===== config.mk =====
export PLATFORM = ihp-sg13g2
export DESIGN_NAME = alu_share_arbiter
export DESIGN_NICKNAME = d
export VERILOG_FILES = /design/src/rtl/alu_share_arbiter_pkg.sv /design/src/rtl/alu_share_arbiter_alu32.sv /design/src/rtl/alu_share_arbiter.sv
export SDC_FILE = /design/constraint.sdc
export NUM_CORES = 1
export LEC_CHECK = 0
export BUFFER_PORTS_ARGS = -buffer_cell sg13g2_buf_1
export CAP_MARGIN = 20
export CORE_MARGIN = 20
export CORE_UTILIZATION = 35
export DETAILED_ROUTE_END_ITERATION = 10
export PLACE_DENSITY_LB_ADDON = 0.1
export SKIP_CTS_REPAIR_TIMING = 1
export SYNTH_ARGS = -nofsm -noshare
export SYNTH_HDL_FRONTEND = slang
export SYNTH_HIERARCHICAL = 1
export SYNTH_SLANG_ARGS = --single-unit

===== constraint.sdc =====
create_clock -name clk -period 2.8 [get_ports clk]
set_input_delay 0.84 -clock clk [delete_from_list [all_inputs] [get_ports clk]]
set_output_delay 0.84 -clock clk [all_outputs]
set_load 0.02 [all_outputs]

===== src/rtl/alu_share_arbiter_pkg.sv =====
// Shared definitions for the ALU share arbiter: control codes, FSM states
// and small decode helpers used by both the arbiter and alu32.
package alu_share_arbiter_pkg;

  localparam logic [3:0] ALU_AND  = 4'b0000;
  localparam logic [3:0] ALU_OR   = 4'b0001;
  localparam logic [3:0] ALU_ADD  = 4'b0010;
  localparam logic [3:0] ALU_SUB  = 4'b0110;
  localparam logic [3:0] ALU_NOR  = 4'b1001;
  localparam logic [3:0] ALU_NAND = 4'b1100;
  localparam logic [3:0] ALU_XOR  = 4'b1101;

  typedef enum logic [1:0] {
    ST_IDLE = 2'd0,
    ST_EXEC = 2'd1,
    ST_RESP = 2'd2
  } state_t;

  // True for any of the seven control codes the ALU implements.
  function automatic logic is_legal(input logic [3:0] ctrl);
    case (ctrl)
      ALU_AND, ALU_OR, ALU_ADD, ALU_SUB,
      ALU_NOR, ALU_NAND, ALU_XOR: is_legal = 1'b1;
      default:                    is_legal = 1'b0;
    endcase
  endfunction

  // True only for the operations that are allowed to touch the flags.
  function automatic logic is_arith(input logic [3:0] ctrl);
    is_arith = (ctrl == ALU_ADD) || (ctrl == ALU_SUB);
  endfunction

endpackage


===== src/rtl/alu_share_arbiter_alu32.sv =====
// Purely combinational 32-bit ALU. Illegal control codes produce a zero
// result and no overflow; n and z always describe the result bus.
module alu32
  import alu_share_arbiter_pkg::*;
(
  output logic [31:0] result,
  output logic        v,
  output logic        n,
  output logic        z,
  input  logic [31:0] op1,
  input  logic [31:0] op2,
  input  logic [3:0]  ctrl
);

  logic [31:0] sum;
  logic [31:0] diff;

  assign sum  = op1 + op2;
  assign diff = op1 - op2;

  // Select the operation; overflow is only meaningful for ADD and SUB.
  always_comb begin
    result = '0;
    v      = 1'b0;
    case (ctrl)
      ALU_AND:  result = op1 & op2;
      ALU_OR:   result = op1 | op2;
      ALU_ADD: begin
        result = sum;
        v      = (op1[31] == op2[31]) && (sum[31] != op1[31]);
      end
      ALU_SUB: begin
        result = diff;
        v      = (op1[31] != op2[31]) && (diff[31] != op1[31]);
      end
      ALU_NOR:  result = ~(op1 | op2);
      ALU_NAND: result = ~(op1 & op2);
      ALU_XOR:  result = op1 ^ op2;
      default: begin
        result = '0;
        v      = 1'b0;
      end
    endcase
  end

  assign n = result[31];
  assign z = (result == 32'd0);

endmodule


===== src/rtl/alu_share_arbiter.sv =====
// Two-requester front end for a single shared alu32. Arbitrates, captures
// operands, evaluates for one cycle and holds the response until consumed.
// Also owns the architectural V/N/Z flags, which only ADD/SUB may change.
module alu_share_arbiter
  import alu_share_arbiter_pkg::*;
#(
  parameter int         WIDTH    = 32,
  parameter bit         FAIR     = 1'b1,
  parameter logic [2:0] FLAG_RST = 3'b000
) (
  input  logic             clk,
  input  logic             reset,
  input  logic             req0_valid,
  output logic             req0_ready,
  input  logic [WIDTH-1:0] req0_op1,
  input  logic [WIDTH-1:0] req0_op2,
  input  logic [3:0]       req0_ctrl,
  input  logic             req1_valid,
  output logic             req1_ready,
  input  logic [WIDTH-1:0] req1_op1,
  input  logic [WIDTH-1:0] req1_op2,
  input  logic [3:0]       req1_ctrl,
  output logic             rsp_valid,
  input  logic             rsp_ready,
  output logic             rsp_id,
  output logic [WIDTH-1:0] rsp_result,
  output logic             rsp_err,
  output logic             flag_v,
  output logic             flag_n,
  output logic             flag_z
);

  state_t           state;
  logic             last_grant;
  logic [WIDTH-1:0] op1_q;
  logic [WIDTH-1:0] op2_q;
  logic [3:0]       ctrl_q;
  logic             id_q;

  logic             any_valid;
  logic             grant_id;

  logic [WIDTH-1:0] alu_result;
  logic             alu_v;
  logic             alu_n;
  logic             alu_z;

  alu32 u_alu (
    .result (alu_result),
    .v      (alu_v),
    .n      (alu_n),
    .z      (alu_z),
    .op1    (op1_q),
    .op2    (op2_q),
    .ctrl   (ctrl_q)
  );

  // Pick the winner: a lone requester always wins; on conflict alternate
  // against the last grant, or favour requester 0 when fairness is off.
  always_comb begin
    any_valid = req0_valid || req1_valid;
    grant_id  = 1'b0;
    if (req0_valid && req1_valid) begin
      grant_id = FAIR ? !last_grant : 1'b0;
    end else if (req1_valid) begin
      grant_id = 1'b1;
    end
  end

  assign req0_ready = (state == ST_IDLE) && !reset && any_valid && !grant_id;
  assign req1_ready = (state == ST_IDLE) && !reset && any_valid && grant_id;

  // Sequence accept, evaluate and respond; reset drops any in-flight op.
  always_ff @(posedge clk) begin
    if (reset) begin
      state      <= ST_IDLE;
      last_grant <= 1'b1;
      op1_q      <= '0;
      op2_q      <= '0;
      ctrl_q     <= ALU_AND;
      id_q       <= 1'b0;
      rsp_valid  <= 1'b0;
      rsp_id     <= 1'b0;
      rsp_result <= '0;
      rsp_err    <= 1'b0;
      {flag_v, flag_n, flag_z} <= FLAG_RST;
    end else begin
      case (state)
        ST_IDLE: begin
          if (any_valid) begin
            op1_q      <= grant_id ? req1_op1  : req0_op1;
            op2_q      <= grant_id ? req1_op2  : req0_op2;
            ctrl_q     <= grant_id ? req1_ctrl : req0_ctrl;
            id_q       <= grant_id;
            last_grant <= grant_id;
            state      <= ST_EXEC;
          end
        end
        ST_EXEC: begin
          rsp_result <= alu_result;
          rsp_err    <= !is_legal(ctrl_q);
          rsp_id     <= id_q;
          rsp_valid  <= 1'b1;
          if (is_arith(ctrl_q)) begin
            {flag_v, flag_n, flag_z} <= {alu_v, alu_n, alu_z};
          end
          state      <= ST_RESP;
        end
        ST_RESP: begin
          if (rsp_ready) begin
            rsp_valid <= 1'b0;
            state     <= ST_IDLE;
          end
        end
        default: begin
          state <= ST_IDLE;
        end
      endcase
    end
  end

endmodule


==> metrics.txt <==
cts bufs inserted 17; Final Hold Fails 0; Slew @ Worst Pin 0.626 ns; largest net degree at the start of global routing 17; hold path start rsp_result[21]; Final #Nets 2440; DRC errors left 0; Die Area 81800 µm²; flops & latches, synth 110; most common cell after layout, fill and taps aside buf_1; Row Count 64; Reg2Reg Depth 21; failing checks max-fanout violations, negative setup slack; Area growth syn-to-layout 21.0%; Die Ht 286 µm; GPL Wtd Cong 0.580; ratio of cells with drive above 1 in the final layout 0.0618; Max Fclk 321 MHz; CORE AREA 59500 µm²; type of element capturing the critical path flop; design area 25600 µm²; Place WS -0.477 ns; Root Buffer buf_8; Cells after Synth 1686; maximum clock insertion buffer count 2; Ys Warns 4; crit-path max FO 7; post-DP HPWL 52.8 mm; r2r setup slk -0.32 ns; Sink Count 110; IO Count 181; ANT cells 0; clk slew on worst S/H paths 0.03 ns; worst reg2reg endpoint flag_z; leak pwr 2170 nW; mean area per synthesized cell 12.6 µm²; Hold Path Depth 2; status finished, violations left; Skew-Pair Late Insertion Delay 0.31 ns; Placed Area 24400 µm²; Starting Density 0.356; Hold Path Sink rsp_result[21]; H-tree levels 4; Tcrit/Tclk final 1.11; PwrDens 240 nW/µm²; CTS tree done; Hold Path Class flop to flop; Worst EP arrival 3.31 ns; worst setup path class flop to flop; Critical Path Start Type flop; maxcap violations 0; initial detailed-routing violation count 657; first-pass GRT wire length 93.6 mm; crit path cell chain xnor2_1 > o21ai_1 > or4_2 > a221oi_1 > buf_8 > o21ai_1 > buf_1 > a21oi_2 > a21oi_2 > o21ai_1 > buf_8 > xnor2_1 > a21oi_1 > o21ai_1 > or4_1 > nor4_2 > nand4_1 > nor4_2 > and4_1 > nor2b_2 > mux2_1; number of global-route vias before repair 14200; final antenna-violating net count 0; routed len/inst 27.0 µm; router iterations before antenna repair 4; CP required 3.00 ns; final setup margin -0.317 ns; GRT Total Usage 0.0990; crit path time final 3.12 ns; Buf/Inv on CP 3; CP max stage cell or4_1; IO Port Bufs 180; commonest cells after routing, fill and taps aside buf_1, o21ai_1, a221oi_1; clk_skew 0.00537 ns; Seq/Total Area, Yosys 0.254; post-synth cell types 45; die width 286 µm; most used cell, CP o21ai_1; max-slew violation count 0; initial antenna violation count 0; max-fanout violation count 1; final setup vio count 7; Routed WL 62.1 mm; Cell Area, Synth 21200 µm²; RR Startpoint op2_q[6]; CP top delay family simple AND/OR/NAND/NOR gates; worst hold slack 0.295 ns; Largest stage delay, worst path 0.26 ns; unrepaired setup endpoints after global routing true; peak supply drop 7.47 mV; n_taps 0; Vias 13700; tightest slew margin relative to the limit 0.750; Via density 5.98; GR Overflow Total 0; Top FF cell, synth dfrbpq_1
## cell type report
type	count	area (µm²)
inverters	143	809
tie cells	110	798
fillers	4053	33800
multi-input cells	1240	12700
clock inverters	2	10.9
clock buffers	17	749
repair buffers	677	5170
flip-flops and latches	110	5410
## kinds of logic after synthesis
kind of cell    Yosys count  share of synthesized area
xor+xnor                 74                     0.0507
mux                       7                    0.00608
compound gates          635                      0.322
buf+inv                 335                      0.155
other cells               1                   0.000343
simple gates            524                      0.211
flops                   110                      0.254
## flip-flops by register name, summed over array words and instances (netlist names)
name        cells
rsp_err         1
op2_q          32
flag_n          1
op1_q          32
flag_v          1
state           2
ctrl_q          4
last_grant      1
id_q            1
rsp_id          1
rsp_valid       1
rsp_result     32
flag_z          1
## worst reg2reg max path, delay by kind of cell (launching register included)
kind	cells	stage delay, ns
and+or+nand+nor	7	1.28
AOI/OAI and AO/OA	8	0.85
buffers and inverters	3	0.37
DFF	1	0.23
xor gates and xnor gates	2	0.20
muxes	1	0.09
## layer usage
layer   wire, µm  vias up  track usage
Metal1         -     7137            -
Metal4      2050        4      0.00100
Metal5        53        -            0
Metal3     32700      371        0.190
Metal2     27300     6234        0.205
## worst max path at each step
| stage | from | to | slack, ns | cells after the start |
|---|---|---|---|---|
| finish | op2_q[6] | flag_z | -0.32 | 21 |
| global route | op1_q[6] | flag_z | -0.55 | 21 |
| CTS | op2_q[8] | flag_z | -0.51 | 20 |
| detailed placement | op2_q[8] | flag_z | -0.48 | 20 |
| global placement | op2_q[0] | flag_z | -0.40 | 19 |
| floorplan | op1_q[0] | flag_z | 0.009 | 20 |
## synthesized netlist by cell type, types with 28 or more instances
master	n	area (µm²)
buf_1	89	646
inv_1	137	746
xnor2_1	39	566
a22oi_1	44	477
xor2_1	35	508
dfrbpq_1	110	5390
nand2_1	139	1010
o21ai_1	269	2440
a21oi_1	135	1220
buf_2	41	372
nor3_1	30	272
and2_1	77	699
nor2_1	145	1050
buf_8	28	660
a221oi_1	167	2420
## through the flow
step | util | cells | TNS, ns | power, mW
floorplan | - | 1795 | 0 | 4.01
global placement | 0.411 | 2256 | -1.55 | 4.67
detailed placement | 0.411 | 2256 | -1.64 | 4.69
CTS | 0.424 | 2275 | -1.82 | 6.08
global route | 0.431 | 2299 | -3.01 | 6.51
finish | 0.431 | 2299 | -1.27 | 6.14
## power breakdown
group,switching [mW],internal [mW]
Sequential,0.133,2.33
Clock,0.492,0.860
Combinational,1.38,0.949
Note: power is estimated with default switching activity, not from simulation.
